**config.mk**
```make
export PLATFORM = ihp-sg13g2
export DESIGN_NAME = led_blink_sequencer_flat
export DESIGN_NICKNAME = d
export VERILOG_FILES = /design/src/rtl/led_blink_sequencer_if.sv /design/src/rtl/led_blink_sequencer.sv /design/src/flat_wrapper.sv
export SDC_FILE = /design/constraint.sdc
export NUM_CORES = 1
export LEC_CHECK = 0
export ABC_CLOCK_PERIOD_IN_PS = 3700
export BUFFER_PORTS_ARGS = -buffer_cell sg13g2_buf_4
export CELL_PAD_IN_SITES_DETAIL_PLACEMENT = 0
export CELL_PAD_IN_SITES_GLOBAL_PLACEMENT = 2
export CORE_MARGIN = 18
export CORE_UTILIZATION = 25
export DETAILED_ROUTE_END_ITERATION = 10
export PLACE_DENSITY_LB_ADDON = 0.08
export SLEW_MARGIN = 20
export SYNTH_ARGS = -nofsm -noshare
export SYNTH_HDL_FRONTEND = slang
export SYNTH_SLANG_ARGS = --single-unit
```
**constraint.sdc**
```tcl
create_clock -name Clk50M -period 3.7 [get_ports Clk50M]
set_input_delay 0.37 -clock Clk50M [delete_from_list [all_inputs] [get_ports Clk50M]]
set_output_delay 0.37 -clock Clk50M [all_outputs]
set_load 0.005 [all_outputs]
```
**src/rtl/led_blink_sequencer_if.sv**
```systemverilog
// Control/config and LED-status bundle for the blink-burst sequencer.
// `repeat` is a reserved word, so the repeat request is carried as repeat_en.
interface led_blink_sequencer_if #(
   parameter int unsigned NUM_W = 4,
   parameter int unsigned PH_W  = 8
);
   logic             start;
   logic             stop;
   logic [NUM_W-1:0] blink_num;
   logic [PH_W-1:0]  on_ticks;
   logic [PH_W-1:0]  off_ticks;
   logic [PH_W-1:0]  gap_ticks;
   logic             repeat_en;
   logic             led;
   logic             busy;
   logic             done;

   modport master (
      output start, stop, blink_num, on_ticks, off_ticks, gap_ticks, repeat_en,
      input  led, busy, done
   );

   modport slave (
      input  start, stop, blink_num, on_ticks, off_ticks, gap_ticks, repeat_en,
      output led, busy, done
   );
endinterface

```
**src/rtl/led_blink_sequencer.sv**
```systemverilog
// Blink-burst controller: shared tick prescaler, per-phase tick counter and an
// ON/OFF/GAP FSM driving an active-low LED with a start/busy/done handshake.
module led_blink_sequencer #(
   parameter int unsigned TICK_DIV = 25_000,
   parameter int unsigned DIV_W    = 25,
   parameter int unsigned NUM_W    = 4,
   parameter int unsigned PH_W     = 8
) (
   input logic                  Clk50M,
   input logic                  Rst_n,
   led_blink_sequencer_if.slave bus
);

   typedef enum logic [1:0] {StIdle, StOn, StOff, StGap} state_e;

   state_e           state_q;
   logic [DIV_W-1:0] div_cnt_q;
   logic [PH_W-1:0]  phase_cnt_q;
   logic [NUM_W-1:0] blink_cnt_q;
   logic [NUM_W-1:0] num_q;
   logic [PH_W-1:0]  on_q;
   logic [PH_W-1:0]  off_q;
   logic [PH_W-1:0]  gap_q;
   logic             rpt_q;
   logic             led_q;
   logic             busy_q;
   logic             done_q;

   logic tick;
   logic start_ok;

   assign tick     = (div_cnt_q == DIV_W'(TICK_DIV - 1));
   assign start_ok = bus.start && (bus.blink_num != '0) && (bus.on_ticks != '0) &&
                     (bus.off_ticks != '0);

   assign bus.led  = led_q;
   assign bus.busy = busy_q;
   assign bus.done = done_q;

   always_ff @(posedge Clk50M or negedge Rst_n) begin
      if (!Rst_n) begin
         state_q     <= StIdle;
         div_cnt_q   <= '0;
         phase_cnt_q <= '0;
         blink_cnt_q <= '0;
         num_q       <= '0;
         on_q        <= '0;
         off_q       <= '0;
         gap_q       <= '0;
         rpt_q       <= 1'b0;
         led_q       <= 1'b1;
         busy_q      <= 1'b0;
         done_q      <= 1'b0;
      end else begin
         done_q <= 1'b0;
         if (bus.stop) begin
            // Abort wins over everything, including a same-cycle start in IDLE.
            state_q     <= StIdle;
            div_cnt_q   <= '0;
            phase_cnt_q <= '0;
            blink_cnt_q <= '0;
            led_q       <= 1'b1;
            busy_q      <= 1'b0;
         end else begin
            if (state_q == StIdle) begin
               div_cnt_q <= '0;
            end else begin
               div_cnt_q <= tick ? '0 : div_cnt_q + DIV_W'(1);
            end
            unique case (state_q)
               StIdle: begin
                  if (start_ok) begin
                     num_q       <= bus.blink_num;
                     on_q        <= bus.on_ticks;
                     off_q       <= bus.off_ticks;
                     gap_q       <= bus.gap_ticks;
                     rpt_q       <= bus.repeat_en;
                     phase_cnt_q <= '0;
                     blink_cnt_q <= '0;
                     state_q     <= StOn;
                     led_q       <= 1'b0;
                     busy_q      <= 1'b1;
                  end
               end
               StOn: begin
                  if (tick) begin
                     if (phase_cnt_q == on_q - PH_W'(1)) begin
                        phase_cnt_q <= '0;
                        state_q     <= StOff;
                        led_q       <= 1'b1;
                     end else begin
                        phase_cnt_q <= phase_cnt_q + PH_W'(1);
                     end
                  end
               end
               StOff: begin
                  if (tick) begin
                     if (phase_cnt_q == off_q - PH_W'(1)) begin
                        phase_cnt_q <= '0;
                        if (blink_cnt_q + NUM_W'(1) < num_q) begin
                           blink_cnt_q <= blink_cnt_q + NUM_W'(1);
                           state_q     <= StOn;
                           led_q       <= 1'b0;
                        end else begin
                           blink_cnt_q <= '0;
                           if (!rpt_q) begin
                              state_q <= StIdle;
                              busy_q  <= 1'b0;
                              done_q  <= 1'b1;
                           end else if (gap_q != '0) begin
                              state_q <= StGap;
                           end else begin
                              state_q <= StOn;
                              led_q   <= 1'b0;
                           end
                        end
                     end else begin
                        phase_cnt_q <= phase_cnt_q + PH_W'(1);
                     end
                  end
               end
               StGap: begin
                  if (tick) begin
                     if (phase_cnt_q == gap_q - PH_W'(1)) begin
                        phase_cnt_q <= '0;
                        state_q     <= StOn;
                        led_q       <= 1'b0;
                     end else begin
                        phase_cnt_q <= phase_cnt_q + PH_W'(1);
                     end
                  end
               end
               default: state_q <= StIdle;
            endcase
         end
      end
   end

endmodule

```
**src/flat_wrapper.sv**
```systemverilog
// flat-port wrapper written by rule: the top's interface ports become plain ports
module led_blink_sequencer_flat 
#(
   parameter int unsigned TICK_DIV = 25_000,
   parameter int unsigned DIV_W    = 25,
   parameter int unsigned NUM_W    = 4,
   parameter int unsigned PH_W     = 8
)
  (Clk50M, Rst_n, bus_start, bus_stop, bus_blink_num, bus_on_ticks, bus_off_ticks, bus_gap_ticks, bus_repeat_en, bus_led, bus_busy, bus_done);
  led_blink_sequencer_if #(.NUM_W(NUM_W), .PH_W(PH_W)) bus_i ();
  input logic Clk50M;
  input logic Rst_n;
  input wire logic [$bits(bus_i.start)-1:0] bus_start;
  input wire logic [$bits(bus_i.stop)-1:0] bus_stop;
  input wire logic [$bits(bus_i.blink_num)-1:0] bus_blink_num;
  input wire logic [$bits(bus_i.on_ticks)-1:0] bus_on_ticks;
  input wire logic [$bits(bus_i.off_ticks)-1:0] bus_off_ticks;
  input wire logic [$bits(bus_i.gap_ticks)-1:0] bus_gap_ticks;
  input wire logic [$bits(bus_i.repeat_en)-1:0] bus_repeat_en;
  output wire logic [$bits(bus_i.led)-1:0] bus_led;
  output wire logic [$bits(bus_i.busy)-1:0] bus_busy;
  output wire logic [$bits(bus_i.done)-1:0] bus_done;
  assign bus_i.start = bus_start;
  assign bus_i.stop = bus_stop;
  assign bus_i.blink_num = bus_blink_num;
  assign bus_i.on_ticks = bus_on_ticks;
  assign bus_i.off_ticks = bus_off_ticks;
  assign bus_i.gap_ticks = bus_gap_ticks;
  assign bus_i.repeat_en = bus_repeat_en;
  assign bus_led = bus_i.led;
  assign bus_busy = bus_i.busy;
  assign bus_done = bus_i.done;
  led_blink_sequencer #(.TICK_DIV(TICK_DIV), .DIV_W(DIV_W), .NUM_W(NUM_W), .PH_W(PH_W)) u_core (.Clk50M(Clk50M), .Rst_n(Rst_n), .bus(bus_i));
endmodule
```
==> After elaboration in Yosys (flattened, before gate mapping) <==
Cells that the tools add are included.
W data, S select, Z words.
{ "word_totals": {"regBits": 71, "inputBits": 33, "output_inout_bits": 3, "elab_cells": 108} }
{ "op_classes": {"n_addsub": 6, "order_cmp": 1, "n_eq_ne": 18, "muxes": 55, "n_bitwise": 1, "reduce_logical": 15} }
{ "ops": {"columns": ["op", "count"], "rows": [
  ["$mux W25", 3],
  ["$mux W8", 8],
  ["$pmux W8 S4", 1],
  ["$add A25 B1 Y25 const B", 1],
  ["$eq A25 B15 Y1 const B", 1],
  ["$eq A8 B8 Y1", 3],
  ["$reduce_bool A8 Y1", 3],
  ["$sub A8 B1 Y8 const B", 3],
  ["$mux W1", 23],
  ["$mux W2", 11],
  ["$ne A3 B2 Y1 const B", 7],
  ["$mux W4", 5],
  ["$reduce_and A9 Y1", 1],
  ["$add A8 B1 Y8 const B", 1],
  ["$pmux W2 S4", 1],
  ["$pmux W4 S2", 1],
  ["$reduce_and A4 Y1", 2],
  ["$reduce_and A7 Y1", 1],
  ["$ne A3 B3 Y1 const B", 2],
  ["$reduce_and A6 Y1", 1],
  ["$add A4 B1 Y4 const B", 1],
  ["$eq A2 B2 Y1 const B", 2],
  ["$lt A4 B4 Y1", 1],
  ["$ne A4 B2 Y1 const B", 1],
  ["other kinds (10)", 12]
]} }

==> Logic depth before layout (Yosys ltp) <==
Gate-level depths: netlist of the first run.
{ "depth": {"word_depth": 8, "ltp_mapped": 9, "mapped_depth_nobuf": 7} }

==> Worst setup path before layout of the first run <==
Ideal clock, no wire load.
{ "synth_timing": {"path_type": "reg-to-reg", "from": "register u_core.div_cnt_q[1]", "to": "register u_core.div_cnt_q[24]", "setup_time_ns": 0.125, "t_arrival_ns": 1.542, "required_ns": 3.575, "path_slack_ns": 2.033, "path_stages_with_launch": 10, "path_buffers": 2, "period_less_slack_ns": 1.667, "cell_sequence": "dfrbpq_1 > and4_1 > buf_8 > and4_1 > buf_8 > nand4_1 > nor4_2 > nand4_1 > or3_1 > a21oi_2"} }
{ "synth_via": {"elab_chain_len": 4, "elab_cells_between_ends": 5, "cone_classes": "add/sub: 1; eq/ne: 1; mux: 3"} }
{ "synth_lines": {"columns": ["element", "line_no", "text"], "rows": [
  ["start, declared", "led_blink_sequencer.sv:17", "logic [DIV_W-1:0] div_cnt_q;"],
  ["start signal, assigned", "led_blink_sequencer.sv:68", "div_cnt_q <= tick ? '0 : div_cnt_q + DIV_W'(1);"],
  ["$add A25 B1 Y25 / $eq A25 B15 Y1 (equally long branches)", "led_blink_sequencer.sv:68, led_blink_sequencer.sv:32", null],
  ["$mux W25 (*)", "led_blink_sequencer.sv:68", null],
  ["$mux W25 (*)", "led_blink_sequencer.sv:65", "if (state_q == StIdle) begin"],
  ["$mux W25 (*)", "led_blink_sequencer.sv:56", "if (bus.stop) begin"]
]} }
Mark *: on every way between the ends. The rest lies on a longest branch, timed or not.
A chain may end at the register's enable or synchronous reset.

==> Final worst setup path of the first run <==
{ "layout_timing": {"from": "register u_core.div_cnt_q[0]", "to": "register u_core.div_cnt_q[24]"} }
The elaborated chain is that of the path after synthesis.

==> results.toml, run 1 <==
[global_routing]
grt_overflow = 0
gr-usage-all-layers_pct = 4.624
grt_antenna_before_repair = 0
first_global_vias = 3260
grt_pass1_wl_um = 21790
grt_max_degree = 17

[cells_and_area]
area_delta_synth_final_pct = 17.11
layout.nets = 506
drive_gt1_share_pct = 11.67
finalNonFillerCells = 480
stdcell_area_um2 = 8508
insertedDiodeCount = 0

[clock_network]
holdBufCountCts = 0
insertion_delay_ns = 0.30
cts_tree = "built"
cts-htree-levels = 4
clk_pin_slew_worst_paths_ns = 0.03
cts_buffers = 17
cts_setup_buffers = 0
cts-root-buf = "buf_8"
ctsLongestPathBuffers = 2
cts_resized = 0
cts.sinks = 71

[die]
nWellTaps = 0
die_y_um = 206.5
rows = 44
fp.coreArea_um2 = 28260
die-area_um2 = 42630
die_width_um = 206.5
start_util_pct = 25.71
io_pins = 36

[min_path]
hold_end = "u_core.rpt_q"
whs_path_depth = 3
hp-start = "bus_repeat_en"
hold_class = "in2reg"

[critical_path]
r2r.worst_path.cells = 7
r2r_start = "u_core.div_cnt_q[0]"
worstSetupStartpointType = "register"
crit_path_end_kind = "register"
crit_chain = "and4_1 -> and4_1 -> nand4_1 -> nor4_2 -> nand4_1 -> or3_1 -> a21oi_2"
critical_path_class = "reg2reg"
crit_fanout = 6
cpMaxStageDelayCell = "nand4_1"
worstPathRequired_ns = 3.87
crit_path_max_incr_delay_ns = 0.30
arrival_ns = 2.06
rr_endpoint = "u_core.div_cnt_q[24]"
r2r_slack_ns = 1.81

[route]
wl_metal3_um = 6867
drt-metal2-wl_um = 6644
final_antenna_net_count = 0
wire_per_inst_um = 28.74
first_pass_iters = 4
wl_metal4_um = 284
via_per_inst = 6.327
dr.first_iter.drc_count = 138
wl_um = 13800
drc_errors = 0
vias = 3037
dr.max_layer_used = "Metal4"

[timing]
period_share_pct = 51.11
hold_viol = 0
fmax_ghz = 0.5288
drv_fanout = 1
worst_slew_pin_slew_ns = 0.3806
drv_slew = 0
relSlewSlack_pct = 84.82
finClkSkew_ns = 0.005003
rsz0062_at_grt = "false"
fin_crit_ns = 1.891
tns_ns = 0
setup_viol = 0

[placed_design]
numPortBuffers = 35
hpwl_um = 10830
placed_cells = 454
place.gp.congestion = 0.4822
placed_area_um2 = 7709

[yosys]
synth_comb_area_leader = "simple AND/OR/NAND/NOR gates"
synth-simple-area-share_pct = 23.25
synthMuxAreaShare_pct = 7.742
synth_flop_cell = "dfrbpq_1"
synth_seq_cells = 71
syn_area_per_cell_um2 = 17.17
ys_types = 31
ys_warn_count = 1
netlist_instances = 423
synth_xor_area_share_pct = 9.790
syn-num-nets = 456
synth_compound_gate_area_share_pct = 6.992
syn_area_um2 = 7265
synth-seq-area-share_pct = 47.88

[pwr]
cellPowerDensity_nw_per_um2 = 350.6
finalPower_mw = 2.982
worst_ir_drop_vdd_mv = 2.274
p_leak_nw = 1275

[job]
maxCapViolCount = 0

[outcome]
violations = "fanout limit"
status = "finished, violations left"
state kept, by name, summed over array words and instances, names as in the netlist:
register            count
u_core.blink_cnt_q      4
u_core.bus.busy         1
u_core.bus.done         1
u_core.bus.led          1
u_core.div_cnt_q       25
u_core.gap_q            8
u_core.num_q            4
u_core.off_q            8
u_core.on_q             8
u_core.phase_cnt_q      8
u_core.rpt_q            1
u_core.state_q          2
area by class of cell:
cell class | count | area, µm²
Clock buffer | 17 | 749.3
Clock inverter | 9 | 48.99
Fill cell | 1907 | 19750
Inverter | 21 | 114.3
Multi-Input combinational cell | 308 | 3471
Sequential cell | 71 | 3478
Timing Repair Buffer | 54 | 645.9
worst max-delay path, delay by kind of cell, from the launching register on:
family	cells	cell delay [ns]
flops	1	0.22
simple gates	6	1.48
compound gates	1	0.07
where the power goes:
group / switching (mW) / total, mW / internal, mW
logic: 0.279 / 0.593 / 0.314
registers: 0.149 / 1.47 / 1.32
clock network: 0.270 / 0.925 / 0.653
total: 0.699 / 2.98 / 2.28
kinds of logic after synthesis:
group,count (synthesis)
XOR/XNOR,49
multiplexers,31
AND/OR/NAND/NOR,180
buffers and inverters,44
AO/OA/AOI/OAI,48
flip-flops,71
routing by layer:
metal	vias up	GRT usage, %
Metal4	0	0.1883
Metal2	1377	10.11
Metal1	1631	-
Metal3	29	8.365
Metal5	-	0
Yosys cell counts, types with 7 or more instances:
cell type   n  area, µm²
buf_1      20      145.2
nand4_1    11      119.8
and2_1      7      63.50
xor2_1     18      261.3
nand2b_1   10      90.72
or4_1       8      116.1
xnor2_1    31      450.0
nor4_1     15      163.3
nor2_1     47      341.1
inv_1      21      114.3
o21ai_1    27      244.9
nand2_1    27      196.0
nand3_1    13      117.9
dfrbpq_1   71       3478
nor3_1     11      99.79
a221oi_1    8      116.1
mux2_1     31      562.5
per-stage QoR:
stage          util [%]  setup WS, ns  hold slack (ns)
6_report          30.10         1.809           0.2371
3_3_place_gp      27.28         1.697           0.2840
4_1_cts           30.10         1.785           0.2072
3_5_place_dp      27.28         1.665           0.2929
5_1_grt           30.10         1.619           0.2152
2_1_floorplan         -         2.033           0.2723
worst max path at each step:
stage	start	endpoint	slack (ns)	cells past startpoint
2_1_floorplan	u_core.div_cnt_q[1]	u_core.div_cnt_q[24]	2.03	9
3_3_place_gp	bus_off_ticks[6]	u_core.gap_q[2]	1.70	8
3_5_place_dp	bus_off_ticks[6]	u_core.gap_q[3]	1.67	8
4_1_cts	u_core.div_cnt_q[0]	u_core.div_cnt_q[24]	1.79	7
5_1_grt	u_core.off_q[0]	u_core.phase_cnt_q[0]	1.62	8
6_report	u_core.div_cnt_q[0]	u_core.div_cnt_q[24]	1.81	7
layout by cell type (no fill, tap or decap), types with 3 or more instances in the layout:
cell type,instances
dfrbpq_1,71
nor2_1,47
buf_4,35
xnor2_1,31
mux2_1,31
inv_1,30
nand2_1,27
o21ai_1,27
buf_1,19
xor2_1,18
buf_16,16
nor4_1,15
nand3_1,13
nand4_1,11
nor3_1,11
nand2b_1,10
or4_1,8
a221oi_1,8
and2_1,7
or3_1,6
nor2b_1,6
and3_1,6
nand3b_1,5
a21o_1,5
a21oi_1,4
or2_1,3
a22oi_1,3
No activity file was read; power rests on OpenSTA's default activity.
==> inputs of run 2 (changes only) <==
Settings changed: ABC_CLOCK_PERIOD_IN_PS 3700 to 1600.
Clock period 3.7 ns to 1.6 ns, I/O delays scaled along.
==> results.toml, run 2 (same netlist as run 1, synthesis figures left out) <==
[outcome]
status = "finished, violations left"
violations = "fanout limit"

[critical_path]
crit_chain = "buf_8 -> xnor2_1 -> mux2_1 -> or4_1 -> or3_1 -> a221oi_1 -> buf_2 -> nand2b_1 -> o21ai_1"
crit_path_max_incr_delay_ns = 0.23
cpMaxStageDelayCell = "or4_1"
worstPathRequired_ns = 1.77
arrival_ns = 1.72
r2r.worst_path.cells = 9
critical_path_class = "reg2reg"
crit_fanout = 4
crit_path_end_kind = "register"
worstSetupStartpointType = "register"

[timing]
hold_viol = 0
fmax_ghz = 0.6460
worst_slew_pin_slew_ns = 0.3056
tns_ns = 0
rsz0062_at_grt = "true"
drv_slew = 0
drv_fanout = 1
setup_viol = 0
relSlewSlack_pct = 87.81
finClkSkew_ns = 0.002588
fin_crit_ns = 1.548
period_share_pct = 96.74

[route]
wl_metal3_um = 7055
drt-metal2-wl_um = 7596
via_per_inst = 6.047
drc_errors = 0
wl_metal4_um = 122
first_pass_iters = 4
vias = 3199
dr.first_iter.drc_count = 162
wl_um = 14770
final_antenna_net_count = 0
wire_per_inst_um = 27.93

[global_routing]
grt_overflow = 0
grt_max_degree = 17
gr-usage-all-layers_pct = 4.872
grt_pass1_wl_um = 22770
first_global_vias = 3400
grt_antenna_before_repair = 0

[clock_network]
cts-root-buf = "buf_8"
cts_tree = "built"
cts.sinks = 71
clk_pin_slew_worst_paths_ns = 0.03
cts_buffers = 17
insertion_delay_ns = 0.30
cts-htree-levels = 4
ctsLongestPathBuffers = 2

[cells_and_area]
drive_gt1_share_pct = 15.69
largest_reg_flops = 25
layout.nets = 555
fillCellCount = 1899
insertedDiodeCount = 0
multi_input_area_um2 = 3525
layout_common_cells = "64 x dfrbpq_1, 54 x buf_1, 46 x nor2_1"
regArea_um2 = 3491
layout_commonest_cell = "dfrbpq_1"
regMostFlops = "u_core.div_cnt_q"
area_delta_synth_final_pct = 23.93

[die]
die-area_um2 = 42630
die_width_um = 206.5
fp.coreArea_um2 = 28260
die_y_um = 206.5
nWellTaps = 0
rows = 44
start_util_pct = 25.71
io_pins = 36

[placed_design]
hpwl_um = 11540
place.gp.congestion = 0.4903
numPortBuffers = 35

[pwr]
worst_ir_drop_vdd_mv = 8.342
finalPower_mw = 7.110
cellPowerDensity_nw_per_um2 = 789.7
p_leak_nw = 1247

[job]
maxCapViolCount = 0

[min_path]
hold_class = "in2reg"
whs_path_depth = 3
[run 2: cell types whose count changed in the layout (fill, tap and decap cells not counted), sizes merged]
| cell | previous run | this run |
|---|---|---|
| buf | 71 | 119 |
| dlygate4sd3 | 0 | 1 |
[run 2: path summary, 6_finish.rpt]
check | from | endpoint | slack, ns
max | u_core.off_q[1] | u_core.blink_cnt_q[2] | 0.05
min | bus_on_ticks[6] | u_core.on_q[6] | 0.04
max reg2reg | u_core.off_q[1] | u_core.blink_cnt_q[2] | 0.05
min reg2reg | u_core.div_cnt_q[0] | u_core.div_cnt_q[0] | 0.29
max in group asynchronous | Rst_n | u_core.gap_q[0] | 1.02
min in group asynchronous | Rst_n | u_core.blink_cnt_q[1] | 0.20
[run 2: routing by layer]
layer / up-vias / share of wire, % / GRT usage [%]
Metal5: - / 0 / 0
Metal4: 0 / 0.83 / 0
Metal3: 33 / 48 / 8.495
Metal2: 1432 / 51 / 11.26
Metal1: 1734 / - / -
[run 2: repair_timing]
item,in CTS,in global routing
pin swaps,0,16
endpoints found under the setup margin,1,18
resized for setup,1,16
endpoints found under the hold margin,1,0
setup buffers,0,10
hold buffers,1,0
[run 2: power breakdown]
| group | total, mW | internal, mW | switching (mW) |
|---|---|---|---|
| clock | 2.17 | 1.51 | 0.653 |
| combinational | 1.57 | 0.851 | 0.721 |
| sequential | 3.37 | 3.05 | 0.321 |
[run 2: cell type report]
cell class                 count  area share [%]
inverter                      21           1.270
timing repair buffer         103           11.93
sequential                    71           38.77
clock buffer                  17           8.323
multi-input combinational    308           39.16
clock inverter                 9          0.5441
[run 2: metrics by stage]
stage	setup slack (ns)	hold WS (ns)	instance area (µm²)	util, %	std cells
6_report	0.05212	0.03637	9003	31.86	529
3_5_place_dp	-0.002761	0.2724	8021	28.38	492
2_1_floorplan	-0.04482	0.2556	7267	-	423
4_1_cts	0.01721	0.01396	8838	31.27	519
5_1_grt	-0.07997	0.01292	9003	31.86	529
3_3_place_gp	0.03318	0.2723	8021	28.38	492
[run 2: worst max-delay path: cells and delay by family (launching register included)]
kind | cells | cell delay (ns)
compound gates | 2 | 0.26
xor+xnor | 1 | 0.08
buf+inv | 2 | 0.22
flops | 1 | 0.20
mux | 1 | 0.17
simple gates | 3 | 0.48
